[config.mk]
export PLATFORM = ihp-sg13g2
export DESIGN_NAME = imem_loader
export DESIGN_NICKNAME = d
export VERILOG_FILES = /design/src/rtl/imem_loader.sv
export SDC_FILE = /design/constraint.sdc
export NUM_CORES = 1
export LEC_CHECK = 0
export BUFFER_PORTS_ARGS = -buffer_cell sg13g2_buf_2
export CAP_MARGIN = 20
export CELL_PAD_IN_SITES_DETAIL_PLACEMENT = 0
export CELL_PAD_IN_SITES_GLOBAL_PLACEMENT = 1
export CORE_MARGIN = 18
export CORE_UTILIZATION = 35
export CTS_CLUSTER_SIZE = 6
export DETAILED_ROUTE_END_ITERATION = 12
export GPL_TIMING_DRIVEN = 0
export PLACE_DENSITY = 0.65
export SLEW_MARGIN = 10
export SYNTH_ARGS = -nofsm -noshare
export SYNTH_HDL_FRONTEND = slang
export SYNTH_SLANG_ARGS = --single-unit
[constraint.sdc]
create_clock -name clk -period 1.7 [get_ports clk]
set_input_delay 0.34 -clock clk [delete_from_list [all_inputs] [get_ports clk]]
set_output_delay 0.34 -clock clk [all_outputs]
set_load 0.02 [all_outputs]
[src/rtl/imem_loader.sv]
// Boot-time instruction memory loader: assembles a length-prefixed little-endian byte stream
// into 32-bit words and holds the core in reset until the image is loaded. Optional CHECKSUM_EN.
module imem_loader #(
    parameter int ADDR_W    = 8,
    parameter int BASE_ADDR = 0
) (
    input  logic              clk,
    input  logic              reset,
    input  logic              start,
    input  logic              rx_valid,
    input  logic [7:0]        rx_data,
    output logic              rx_ready,
    output logic              mem_we,
    output logic [ADDR_W-1:0] mem_addr,
    output logic [31:0]       mem_wdata,
    output logic              cpu_hold,
    output logic              busy,
    output logic              done,
    output logic              err
);

    typedef enum logic [3:0] {
        ST_IDLE, ST_LEN0, ST_LEN1, ST_CHK, ST_DATA, ST_WRITE, ST_FIN, ST_ERR
`ifdef CHECKSUM_EN
        , ST_CSUM
`endif
    } state_t;

    localparam logic [ADDR_W-1:0] BASE_W    = ADDR_W'(BASE_ADDR);
    localparam logic [16:0]       MAX_WORDS = 17'(2 ** ADDR_W);

    state_t              state_r;
    logic [15:0]         count_r;
    logic [15:0]         word_idx_r;
    logic [1:0]          byte_idx_r;
    logic [23:0]         word_r;
    logic                rx_ready_r;
    logic                mem_we_r;
    logic [ADDR_W-1:0]   mem_addr_r;
    logic [31:0]         mem_wdata_r;
    logic                cpu_hold_r;
    logic                busy_r;
    logic                done_r;
    logic                err_r;

    logic                accept_s;
    logic                last_word_s;
    logic                count_ok_s;
    logic [ADDR_W-1:0]   wr_addr_s;

`ifdef CHECKSUM_EN
    logic [7:0]          csum_r;

    function automatic logic [7:0] csum_update(input logic [7:0] acc, input logic [7:0] b);
        return acc ^ b;
    endfunction
`endif

    assign accept_s    = rx_valid & rx_ready_r;
    assign last_word_s = (word_idx_r == (count_r - 16'd1));
    assign count_ok_s  = (count_r != 16'd0) && ({1'b0, count_r} <= MAX_WORDS);
    // Address arithmetic is ADDR_W wide so BASE_ADDR+word_idx wraps naturally.
    assign wr_addr_s   = BASE_W + word_idx_r[ADDR_W-1:0];

    assign rx_ready  = rx_ready_r;
    assign mem_we    = mem_we_r;
    assign mem_addr  = mem_addr_r;
    assign mem_wdata = mem_wdata_r;
    assign cpu_hold  = cpu_hold_r;
    assign busy      = busy_r;
    assign done      = done_r;
    assign err       = err_r;

    // Loader FSM; every output is registered and set on entry to the state it belongs to.
    always_ff @(posedge clk) begin
        if (reset) begin
            state_r     <= ST_IDLE;
            count_r     <= 16'd0;
            word_idx_r  <= 16'd0;
            byte_idx_r  <= 2'd0;
            word_r      <= 24'd0;
            rx_ready_r  <= 1'b0;
            mem_we_r    <= 1'b0;
            mem_addr_r  <= BASE_W;
            mem_wdata_r <= 32'd0;
            cpu_hold_r  <= 1'b1;
            busy_r      <= 1'b0;
            done_r      <= 1'b0;
            err_r       <= 1'b0;
`ifdef CHECKSUM_EN
            csum_r      <= 8'd0;
`endif
        end else begin
            mem_we_r <= 1'b0;
            done_r   <= 1'b0;
            case (state_r)
                ST_IDLE: begin
                    if (start) begin
                        state_r    <= ST_LEN0;
                        rx_ready_r <= 1'b1;
                        busy_r     <= 1'b1;
                        err_r      <= 1'b0;
                        word_idx_r <= 16'd0;
                        byte_idx_r <= 2'd0;
`ifdef CHECKSUM_EN
                        csum_r     <= 8'd0;
`endif
                    end
                end
                ST_LEN0: begin
                    if (accept_s) begin
                        count_r[7:0] <= rx_data;
                        state_r      <= ST_LEN1;
                    end
                end
                ST_LEN1: begin
                    if (accept_s) begin
                        count_r[15:8] <= rx_data;
                        state_r       <= ST_CHK;
                        rx_ready_r    <= 1'b0;
                        cpu_hold_r    <= 1'b1;
                    end
                end
                ST_CHK: begin
                    if (count_ok_s) begin
                        state_r    <= ST_DATA;
                        rx_ready_r <= 1'b1;
                    end else begin
                        state_r <= ST_ERR;
                        err_r   <= 1'b1;
                    end
                end
                ST_DATA: begin
                    if (accept_s) begin
`ifdef CHECKSUM_EN
                        csum_r <= csum_update(csum_r, rx_data);
`endif
                        case (byte_idx_r)
                            2'd0: word_r[7:0]   <= rx_data;
                            2'd1: word_r[15:8]  <= rx_data;
                            2'd2: word_r[23:16] <= rx_data;
                            default: begin
                                mem_we_r    <= 1'b1;
                                mem_addr_r  <= wr_addr_s;
                                mem_wdata_r <= {rx_data, word_r};
                                rx_ready_r  <= 1'b0;
                                state_r     <= ST_WRITE;
                            end
                        endcase
                        byte_idx_r <= byte_idx_r + 2'd1;
                    end
                end
                ST_WRITE: begin
                    if (last_word_s) begin
`ifdef CHECKSUM_EN
                        state_r    <= ST_CSUM;
                        rx_ready_r <= 1'b1;
`else
                        state_r    <= ST_FIN;
                        done_r     <= 1'b1;
                        cpu_hold_r <= 1'b0;
`endif
                    end else begin
                        word_idx_r <= word_idx_r + 16'd1;
                        state_r    <= ST_DATA;
                        rx_ready_r <= 1'b1;
                    end
                end
`ifdef CHECKSUM_EN
                ST_CSUM: begin
                    if (accept_s) begin
                        rx_ready_r <= 1'b0;
                        if (rx_data == csum_r) begin
                            state_r    <= ST_FIN;
                            done_r     <= 1'b1;
                            cpu_hold_r <= 1'b0;
                        end else begin
                            state_r <= ST_ERR;
                            err_r   <= 1'b1;
                        end
                    end
                end
`endif
                ST_FIN: begin
                    state_r <= ST_IDLE;
                    busy_r  <= 1'b0;
                end
                ST_ERR: begin
                    state_r <= ST_IDLE;
                    busy_r  <= 1'b0;
                end
                default: begin
                    state_r    <= ST_IDLE;
                    rx_ready_r <= 1'b0;
                    busy_r     <= 1'b0;
                end
            endcase
        end
    end

endmodule
# Yosys cells after proc, flatten, opt, wreduce, memory -nomap -nowiden
# Cells that the tools add are included.
# word_totals
inputBits	12
ff_bits	108
out_inout_bits	46
elab_cells	102
# op_classes
n_mux	30
add_sub_neg	3
n_reduce_logical	26
n_eq_ne	19
bitwise	7
n_lt_le_gt_ge	1
# ops
op	n
$mux 16	2
$pmux 16 s2	1
$pmux 4 s6	1
$reduce_and 3->1	8
$mux 4	5
$ne 2x2->1 const B	9
$add 16x1->16 const B	1
$eq 16x16->1	1
$eq 4x3->1 const B	4
$le 16x9->1 const B	1
$reduce_bool 16->1	1
$sub 16x1->16 const B	1
$mux 1	12
$reduce_or 3->1	3
$eq 4x2->1 const B	2
$mux 2	4
$reduce_bool 2->1	4
$reduce_and 7->1	1
$not 1->1	6
$pmux 1 s2	3
$pmux 1 s6	1
$reduce_and 2->1	3
$reduce_and 5->1	1
$reduce_or 5->1	1
10 further kinds	10

# Logic depth before layout (Yosys ltp)
# Gate-level depths: netlist of the first run.
# depth
word_depth	5
mapped_depth	11
depth_no_buf	8

# Worst setup path after synthesis of the first run
# OpenSTA, ideal clock, no wires.
# synth_path
path_kind	flip-flop to flip-flop
from	register count_r[0]
to	register word_idx_r[4]
path_buffers	2
arrival_ns	1.635
setup_slack_ns	-0.061
setup_time_ns	0.126
path_stages_with_launch	11
synth_period_minus_slack_ns	1.761
required_time_ns	1.574
cell_sequence	dfrbpq_1 -> buf_8 -> nor4_2 -> nand3_1 -> nor2_2 -> mux2_1 -> a221oi_1 -> nor4_2 -> buf_8 -> or4_2 -> a21oi_1
# synth_via
elab_chain_cells	4
# synth_lines
element	line_no	rtl
start, declared	33	logic [15:0] count_r;
start signal, assigned	112	count_r[7:0] <= rx_data;
$sub 16x1->16	60	assign last_word_s = (word_idx_r == (count_r - 16'd1));
$eq 16x16->1	60	
$ne 2x2->1 (no line)	n/a	
$reduce_and 3->1 (no line)	n/a	
end signal, assigned	164	word_idx_r <= word_idx_r + 16'd1;
end, declared	34	logic [15:0] word_idx_r;
# No other way between the ends.
# A chain may end at the register's enable or synchronous reset.

# Final worst setup path of the first run
# layout_path
from	register count_r[1]
to	register word_idx_r[4]
# Same word-level chain as after synthesis.

==> impl_metrics.tcl, run 1 <==
set metrics [dict create \
    grt_max_degree 17 \
    worstPathArrival_ns 2.02 \
    synth-warning-count 1 \
    ys_types 37 \
    cts_tree "done" \
    synth_seq_area_share 0.517 \
    clk_latency_ns 0.30 \
    whs_ns 0.266 \
    synth_area_mm2 0.0101 \
    root_buffer "buf_8" \
    htreeDepth 4 \
    antenna_cells 0 \
    synth.avg_cell_area_um2 15.7 \
    top_layer "Metal4" \
    hold_violations 0 \
    ys.flop_type "dfrbpq_1" \
    drt-initial-drc-count 206 \
    violations "max-fanout violations, negative setup slack" \
    cts_made_buffers 17 \
    worst_ep_required_time_ns 1.88 \
    drt_pass1_iterations 4 \
    worstPathCellList "nor4_2, nand3_1, nor2_2, buf_1, xnor2_1, a221oi_1, buf_2, nor4_2, buf_2, buf_8, buf_16, or4_2, a21oi_2" \
    start_util 0.359 \
    slowest_stage "or4_2" \
    fp.dieH_um 206 \
    core-area_mm2 0.0283 \
    grt_antenna_before_repair 0 \
    syn_to_final_growth_pct 27.8 \
    max-cap-violations 0 \
    num_io_pins 58 \
    drv_fanout 1 \
    nets 899 \
    wire_per_inst_um 25.5 \
    row_count 44 \
    rr_startpoint "count_r[1]$_SDFFE_PP0P_" \
    grt_first_pass_wirelength_um 35300 \
    route.metal4.wl_um 307 \
    final_layout_size_suffix_gt1_frac 0.151 \
    cp-start-kind "register" \
    fmax_ghz 0.543 \
    comb_power_share 0.051 \
    ff2ff_setup_slack_ns -0.14 \
    wl_um 22900 \
    netSwitchingFraction 0.162 \
    hold_path_class "primary input to register" \
    fill_cells 1762 \
    dp.cells 842 \
    synthCells 648 \
    synth.top_cells.by_area "dfrbpq_1, nand2_1, a21oi_1" \
    fin_ws_ns -0.143 \
    taps 0 \
    outcome "finished with violations" \
    pwr-share-seq 0.574 \
    instances_no_fill 899 \
    fin_crit_ns 1.84 \
    metal2_length_um 11600 \
    pre_cts_ws_ns -0.441 \
    portBuffers 56 \
    max_stage_delay_ns 0.23 \
    ff2ff_path_depth 13 \
    final_max_slew_viol_count 0 \
    r2r-end "word_idx_r[4]$_SDFFE_PP0P_" \
    yosys.area.top_type_share 0.517 \
    worst_pin_slew_ns 0.292 \
    place_congestion 0.473 \
    dp_hpwl_um 17400 \
    p_int_mw 5.01 \
    finClkSkew_ns 0.00476 \
    synth-seq-cells 107 \
    hold-path-cell-count 3 \
    endpoint_kind "register" \
    path_clk_slew_ns 0.03 \
    ir_drop_mv 6.88 \
    synth_most_common_cell "nand2_1" \
    dieArea_mm2 0.0425 \
    drtAntennaViolNets 0 \
    clkPwrFrac 0.375 \
    synth_area_leader_cell "dfrbpq_1" \
    critPathKind "register to register" \
    power_switching_mw 0.971 \
    vias_per_cell 5.48 \
    metal3_length_um 11100 \
    path_max_fanout 8 \
    multi_input_comb_area_mm2 0.00433 \
    grt_use_total 0.0745 \
    vias 4923 \
    regArea_mm2 0.00525 \
    slew_headroom 0.884 \
    grt_pass1_vias 5116 \
    clk_path_buf_depth 2 \
    finalSetupViolCount 20 \
    cts_sinks 107 \
    powerDensity_mw_per_mm2 461 \
    min-delay-start "reset" \
    power_mw 5.98 \
    leakagePower_nw 1010 \
    min_to "word_idx_r[2]$_SDFFE_PP0P_" \
    grt_overflow 0 \
    die_w_um 206 \
    drcViolationCount 0 \
    fin_crit_sh 1.08 \
    synth_common_cells "nand2_1, a21oi_1, dfrbpq_1" \
    rsz0062_at_grt "yes" \
]
[state kept, by name (all words and copies together) (netlist names)]
name,count
mem_wdata,32
word_r,24
count_r,16
word_idx_r,16
mem_addr,8
state_r,3
byte_idx_r,2
busy,1
cpu_hold,1
done,1
err,1
mem_we,1
rx_ready,1
[power groups by stage]
| stage | clock [mW] | sequential [mW] | combinational, mW |
|---|---|---|---|
| 3_3_place_gp | 0 | 3.46 | 0.257 |
| 4_1_cts | 2.29 | 3.43 | 0.300 |
| 3_5_place_dp | 0 | 3.46 | 0.273 |
| 6_report | 2.25 | 3.43 | 0.305 |
| 2_1_floorplan | 0 | 3.47 | 0.174 |
| 5_1_grt | 2.38 | 3.43 | 0.343 |
[critical path, delay by kind of cell (launching register included)]
kind                   cells  cell delay [ns]
AO/OA/AOI/OAI              2             0.22
AND/OR/NAND/NOR            5             0.75
buffers and inverters      5             0.47
XOR/XNOR                   1             0.07
flip-flops                 1             0.21
[per-stage QoR]
stage          cell area (um^2)  setup TNS [ns]  utilization
6_report                  13000           -1.70        0.459
5_1_grt                   13000           -4.83        0.459
4_1_cts                   12900          -0.897        0.457
3_5_place_dp              11700          -13.32        0.412
3_3_place_gp              11400           -6.57        0.404
2_1_floorplan             10900               0            -
[layout make-up]
| class | instances | share of cell area |
|---|---|---|
| repair buffers | 118 | 0.0875 |
| flip-flops and latches | 107 | 0.405 |
| plain buffers | 50 | 0.0428 |
| multi-input cells | 471 | 0.334 |
| clock inverters | 5 | 0.00210 |
| inverters | 15 | 0.00644 |
| clock buffers | 26 | 0.0628 |
| tie cells | 107 | 0.0599 |
[per-layer routing]
metal,vias to the layer above,track usage
Metal5,-,0
Metal4,0,0
Metal3,68,0.128
Metal2,2217,0.174
Metal1,2638,-
[what timing repair did]
item                                   in CTS  in global routing
endpoints found under the hold margin       0                  0
hold buffers                                0                  0
setup buffers                              27                  4
gates cloned                                0                  0
pin swaps                                  25                 15
gates resized for setup                    38                  7
setup endpoints to repair                  52                 72
[kinds of logic after synthesis]
| group | after synthesis | share of synthesized area |
|---|---|---|
| buffers and inverters | 69 | 0.0658 |
| muxes | 4 | 0.00715 |
| DFF | 107 | 0.517 |
| and+or+nand+nor | 306 | 0.254 |
| xor gates and xnor gates | 14 | 0.0200 |
| AOI/OAI and AO/OA | 147 | 0.135 |
| other | 1 | 0.000715 |
[how the worst max path moves through the flow]
stage	startpoint	endpoint	slack, ns	cells after the start
2_1_floorplan	count_r[0]$_SDFFE_PP0P_	word_idx_r[4]$_SDFFE_PP0P_	0.007	10
3_3_place_gp	count_r[2]$_SDFFE_PP0P_	word_idx_r[4]$_SDFFE_PP0P_	-0.27	9
3_5_place_dp	count_r[1]$_SDFFE_PP0P_	word_idx_r[4]$_SDFFE_PP0P_	-0.44	10
4_1_cts	count_r[3]$_SDFFE_PP0P_	word_idx_r[11]$_SDFFE_PP0P_	-0.09	14
5_1_grt	count_r[1]$_SDFFE_PP0P_	word_idx_r[11]$_SDFFE_PP0P_	-0.29	12
6_report	count_r[1]$_SDFFE_PP0P_	word_idx_r[4]$_SDFFE_PP0P_	-0.14	13
[layout by cell type (no fill, tap or decap), types with 5 or more instances in the layout]
cell and instances:
dfrbpq_1 103, nand2_1 173, xor2_1 5, nor3_2 6, tiehi 107, buf_8 9, buf_16 21, buf_1 91
nor2b_1 12, inv_1 19, and2_1 9, o21ai_1 24, a221oi_1 5, nand4_1 7, or2_1 5, nand2b_1 16
xnor2_1 9, nor2_1 23, a21oi_2 5, a22oi_1 5, nor3_1 10, nand3b_1 7, nor4_1 7, nand3_1 7
a21oi_1 107, buf_2 70
Power figures use the tool's default switching activity.
==> run 2: changes to the inputs <==
Settings changed: CELL_PAD_IN_SITES_DETAIL_PLACEMENT 0 to 2, CELL_PAD_IN_SITES_GLOBAL_PLACEMENT 1 to 2, PLACE_DENSITY 0.65 to 0.76, RECOVER_POWER set to 50.
==> impl_metrics.tcl, run 2 (synthesis results as in run 1) <==
set metrics [dict create \
    outcome "finished with violations" \
    violations "max-fanout violations, negative setup slack" \
    path_buf_inv 5 \
    rr_startpoint "count_r[1]$_SDFFE_PP0P_" \
    vias_per_cell 5.51 \
    cp_top_family "simple AND/OR/NAND/NOR gates" \
    cp.depth 13 \
    pwr-share-seq 0.570 \
    ff2ff_setup_slack_ns -0.18 \
    ir_drop_mv 6.79 \
    hold_path_class "primary input to register" \
    path_clk_slew_ns 0.03 \
    cts_sinks 107 \
    nets 904 \
    hold-path-cell-count 3 \
    cts_tree "done" \
    final_max_slew_viol_count 0 \
    drtAntennaViolNets 0 \
    place_congestion 0.485 \
    power_mw 6.02 \
    start_util 0.359 \
    holdBufCountCts 0 \
    crit_path_start "count_r[1]$_SDFFE_PP0P_" \
    endpoint_kind "register" \
    taps 0 \
    max_stage_delay_ns 0.23 \
    netSwitchingFraction 0.166 \
    wl_um 26400 \
    fin_crit_ns 1.88 \
    dp.cells 842 \
    drv_fanout 1 \
    grt_overflow 0 \
    worstPathArrival_ns 2.05 \
    fp.dieH_um 206 \
    antenna_cells 0 \
    grt_max_degree 17 \
    wire_per_inst_um 29.3 \
    die_w_um 206 \
    critPathKind "register to register" \
    finalSetupViolCount 50 \
    slowest_stage "or4_2" \
    powerDensity_mw_per_mm2 467 \
    htreeDepth 4 \
    grt_first_pass_wirelength_um 39800 \
    leakagePower_nw 989 \
    grt_use_metal4 0.00146 \
    worst_pin_slew_ns 0.311 \
    drt-initial-drc-count 264 \
    root_buffer "buf_8" \
    row_count 44 \
    crit_top_cell "buf_2" \
    finClkSkew_ns 0.0110 \
    layout_commonest_cell "nand2_1" \
    core-area_mm2 0.0283 \
    r2r-end "word_idx_r[4]$_SDFFE_PP0P_" \
    drt_pass1_iterations 4 \
    dieArea_mm2 0.0425 \
    comb_power_share 0.055 \
    ff2ff_path_depth 13 \
    fmax_ghz 0.531 \
    fill_cells 1923 \
    final_cell_mix "nand2_1, buf_1, a21oi_1, tiehi, dfrbpq_1" \
    dp_hpwl_um 20200 \
    power_switching_mw 1.00 \
    multi_input_comb_area_mm2 0.00433 \
    cts_made_buffers 17 \
    pre_cts_ws_ns -0.548 \
    regArea_mm2 0.00525 \
    instances_no_fill 904 \
    rsz0062_at_grt "yes" \
    syn_to_final_growth_pct 27.0 \
    p_int_mw 5.01 \
    max-cap-violations 0 \
    fin_crit_sh 1.11 \
    clk_latency_ns 0.31 \
    final_core_util 0.456 \
    path_max_fanout 8 \
    grt_use_total 0.0836 \
    clk_path_buf_depth 2 \
    largest_reg_flops 32 \
    grt_busiest_layer "Metal2" \
    cp-start-kind "register" \
    num_io_pins 58 \
    use_metal3 0.132 \
    metal2_usage 0.209 \
    final_layout_size_suffix_gt1_frac 0.0918 \
    grt_pass1_vias 5451 \
    worstPathCellList "nor4_2, nand3_1, nor2_2, buf_2, xnor2_1, a221oi_1, buf_2, nor4_2, buf_2, buf_8, buf_16, or4_2, a21oi_2" \
    drcViolationCount 0 \
    critPathCapture "word_idx_r[4]$_SDFFE_PP0P_" \
    fin_ws_ns -0.184 \
    hold_violations 0 \
    slew_headroom 0.876 \
    portBuffers 56 \
    vias 4980 \
    clkPwrFrac 0.375 \
    grt_antenna_before_repair 0 \
    worst_ep_required_time_ns 1.87 \
]
-- run 2: cell types whose count changed in the layout (fill, tap and decap cells not counted), moves of 2 or more --
cell / delta
buf_1: +57
buf_2: -52
nor2_1: -2
nor2_2: +2
-- run 2: power groups by stage --
stage	logic (mW)	registers [mW]	clock network (mW)
2_1_floorplan	0.174	3.47	0
3_3_place_gp	0.257	3.46	0
3_5_place_dp	0.283	3.46	0
4_1_cts	0.314	3.43	2.31
5_1_grt	0.366	3.43	2.40
6_report	0.328	3.43	2.26
-- run 2: how the worst min path moves through the flow --
stage,from,slack [ns],to
floorplan,word_r[0]$_SDFFE_PP0P_,0.27,mem_wdata[0]$_SDFFE_PP0P_
global placement,word_r[16]$_SDFFE_PP0P_,0.29,mem_wdata[16]$_SDFFE_PP0P_
detailed placement,word_r[0]$_SDFFE_PP0P_,0.29,mem_wdata[0]$_SDFFE_PP0P_
CTS,reset,0.24,word_idx_r[2]$_SDFFE_PP0P_
global route,rx_data[5],0.25,word_r[5]$_SDFFE_PP0P_
finish,reset,0.27,word_idx_r[2]$_SDFFE_PP0P_
-- run 2: timing repair --
item	in CTS	in global routing
gates resized for setup	28	12
setup endpoints to repair	67	67
setup buffers	21	16
pin swaps	26	24
hold endpoints to repair	0	0
-- run 2: routing by layer --
metal   wire length (um)  vias to the layer above
Metal1                 -                     2655
Metal5                 3                        -
Metal3             11500                       61
Metal4               422                        2
Metal2             14500                     2262
-- run 2: cell type report --
class | instances | share of cell area
sequential | 107 | 0.407
multi-input combinational | 471 | 0.336
clock inverter | 5 | 0.00211
timing repair buffer | 123 | 0.0836
tie | 107 | 0.0603
inverter | 15 | 0.00648
buffer | 50 | 0.0413
clock buffer | 26 | 0.0632
-- run 2: stage by stage --
step | area [um^2] | setup TNS [ns] | hold WS, ns
floorplan | 10900 | 0 | 0.273
global placement | 11400 | -9.72 | 0.286
detailed placement | 11700 | -19.68 | 0.291
CTS | 12900 | -2.12 | 0.237
global route | 12900 | -15.44 | 0.251
finish | 12900 | -5.40 | 0.268
-- run 2: worst register-to-register path, stage delays in order (launching register included) --
cell	delay [ns]
dfrbpq_2	0.21
nor4_2	0.20
nand3_1	0.18
nor2_2	0.10
buf_2	0.10
xnor2_1	0.07
a221oi_1	0.16
buf_2	0.13
nor4_2	0.04
buf_2	0.10
buf_8	0.09
buf_16	0.07
or4_2	0.23
a21oi_2	0.07
==> run 3: changes to the inputs <==
Settings changed: GPL_TIMING_DRIVEN 0 to not set.
==> impl_metrics.tcl, run 3 (synthesis results as in run 1) <==
set metrics [dict create \
    outcome "finished with violations" \
    violations "max-fanout violations, negative setup slack" \
    drtAntennaViolNets 0 \
    final_max_slew_viol_count 0 \
    grt_pass1_vias 5486 \
    worst_ep_required_time_ns 1.87 \
    cts_made_buffers 17 \
    drt-initial-drc-count 260 \
    leakagePower_nw 1000 \
    finalSetupViolCount 26 \
    syn_to_final_growth_pct 24.9 \
    drt_pass1_iterations 4 \
    vias 5080 \
    num_io_pins 58 \
    ff2ff_setup_slack_ns -0.15 \
    fmax_ghz 0.542 \
    root_buffer "buf_8" \
    ir_drop_mv 8.80 \
    ff2ff_path_depth 11 \
    min_to "mem_wdata[29]$_SDFFE_PP0P_" \
    die_w_um 206 \
    critPathKind "register to register" \
    cts_sinks 107 \
    final_layout_size_suffix_gt1_frac 0.0854 \
    route.metal4.wl_um 478 \
    clk_latency_ns 0.30 \
    pwr-share-seq 0.573 \
    slew_headroom 0.855 \
    metal3_length_um 10400 \
    final_core_util 0.448 \
    core-area_mm2 0.0283 \
    cp-start-kind "register" \
    rr_startpoint "count_r[2]$_SDFFE_PP0P_" \
    power_switching_mw 0.974 \
    grt_use_total 0.0789 \
    clkPwrFrac 0.376 \
    fin_area_mm2 0.0127 \
    hold_violations 0 \
    wire_per_inst_um 27.4 \
    clk_path_buf_depth 2 \
    wl_um 24700 \
    netSwitchingFraction 0.163 \
    largest_reg_flops 32 \
    final_cell_mix "nand2_1, buf_1, a21oi_1" \
    fin_crit_sh 1.09 \
    worst_pin_slew_ns 0.363 \
    rsz0062_at_grt "yes" \
    row_count 44 \
    metal2_length_um 13900 \
    taps 0 \
    dieArea_mm2 0.0425 \
    grt_antenna_before_repair 0 \
    hold_path_class "primary input to register" \
    cts_tree "done" \
    antenna_cells 0 \
    grt_first_pass_wirelength_um 38200 \
    fp.dieH_um 206 \
    vias_per_cell 5.63 \
    layout_commonest_cell "nand2_1" \
    crit_path_start "count_r[2]$_SDFFE_PP0P_" \
    min-delay-start "rx_data[5]" \
    fin_ws_ns -0.147 \
    powerDensity_mw_per_mm2 473 \
    grt_max_degree 17 \
    r2r-end "word_idx_r[13]$_SDFFE_PP0P_" \
    drcViolationCount 0 \
    place_area_mm2 0.0117 \
    path_max_fanout 7 \
    comb_power_share 0.051 \
    dp_hpwl_um 19000 \
    start_util 0.359 \
    endpoint_kind "register" \
    finClkSkew_ns 0.00914 \
    place_congestion 0.487 \
    drv_fanout 1 \
    path_clk_slew_ns 0.03 \
    grt_overflow 0 \
    fin_crit_ns 1.85 \
    worstPathArrival_ns 2.02 \
    hold-path-cell-count 3 \
    nets 901 \
    max-cap-violations 0 \
    portBuffers 57 \
    p_int_mw 5.01 \
    holdBufCountCts 0 \
    htreeDepth 4 \
]
[run 3: cell types whose count changed in the layout (fill, tap and decap cells not counted), moves of 3 or more]
cell     previous run  this run
a21oi_2             5         2
buf_2              18        24
nor3_1             10        14
nor3_2              6         2
buf_1             148       145
a21oi_1           107       110
buf_16             20        16
[run 3: metal layers]
layer,GRT usage,vias to the layer above,share of wire
Metal1,-,2647,-
Metal5,0,-,0
Metal2,0.206,2367,0.56
Metal4,0.00105,0,0.019
Metal3,0.118,66,0.42
[run 3: stage by stage]
step	total power [mW]	setup slack (ns)	hold slack, ns	cells	setup TNS, ns
after floorplan	3.64	0.00703	0.273	754	0
after global placement	3.72	0.00577	0.286	854	0
after detailed placement	3.74	-0.121	0.288	854	-1.42
after CTS	6.03	-0.0977	0.262	896	-1.10
after global routing	6.17	-0.331	0.255	902	-9.76
final	5.99	-0.147	0.284	902	-2.48
[run 3: layout make-up]
| cell class | instances | area (um^2) |
|---|---|---|
| tie cells | 107 | 777 |
| flip-flops and latches | 107 | 5250 |
| clock inverters | 5 | 27.2 |
| fillers | 1925 | 15600 |
| multi-input cells | 471 | 4280 |
| clock buffers | 27 | 822 |
| repair buffers | 170 | 1430 |
| inverters | 15 | 81.6 |
[run 3: worst max-delay path by stage]
stage | depth (start not counted) | end | slack [ns]
after global placement | 11 | rx_ready$_SDFFE_PP0P_ | 0.006
after CTS | 13 | word_idx_r[13]$_SDFFE_PP0P_ | -0.1
after floorplan | 10 | word_idx_r[4]$_SDFFE_PP0P_ | 0.007
after detailed placement | 11 | word_idx_r[5]$_SDFFE_PP0P_ | -0.12
after global routing | 11 | word_idx_r[5]$_SDFFE_PP0P_ | -0.33
final | 11 | word_idx_r[13]$_SDFFE_PP0P_ | -0.15
[run 3: power by group through the flow]
stage | Sequential (mW) | Clock, mW | Combinational, mW
floorplan | 3.47 | 0 | 0.174
global placement | 3.46 | 0 | 0.258
detailed placement | 3.47 | 0 | 0.273
CTS | 3.43 | 2.31 | 0.290
global route | 3.43 | 2.40 | 0.338
finish | 3.43 | 2.25 | 0.303
[run 3: timing repair]
item	in CTS	in global routing
endpoints found under the setup margin	20	52
setup buffers	11	6
pin swaps	19	21
resized for setup	11	11
[run 3: critical path, stage by stage (launching register included)]
cell and delay (ns):
dfrbpq_2 0.19, nor4_2 0.20, buf_2 0.16, nand4_1 0.14, xnor2_1 0.16, nor2_2 0.10
nand3b_1 0.13, nor4_2 0.23, buf_2 0.16, buf_8 0.09, o21ai_1 0.07, a21oi_1 0.09
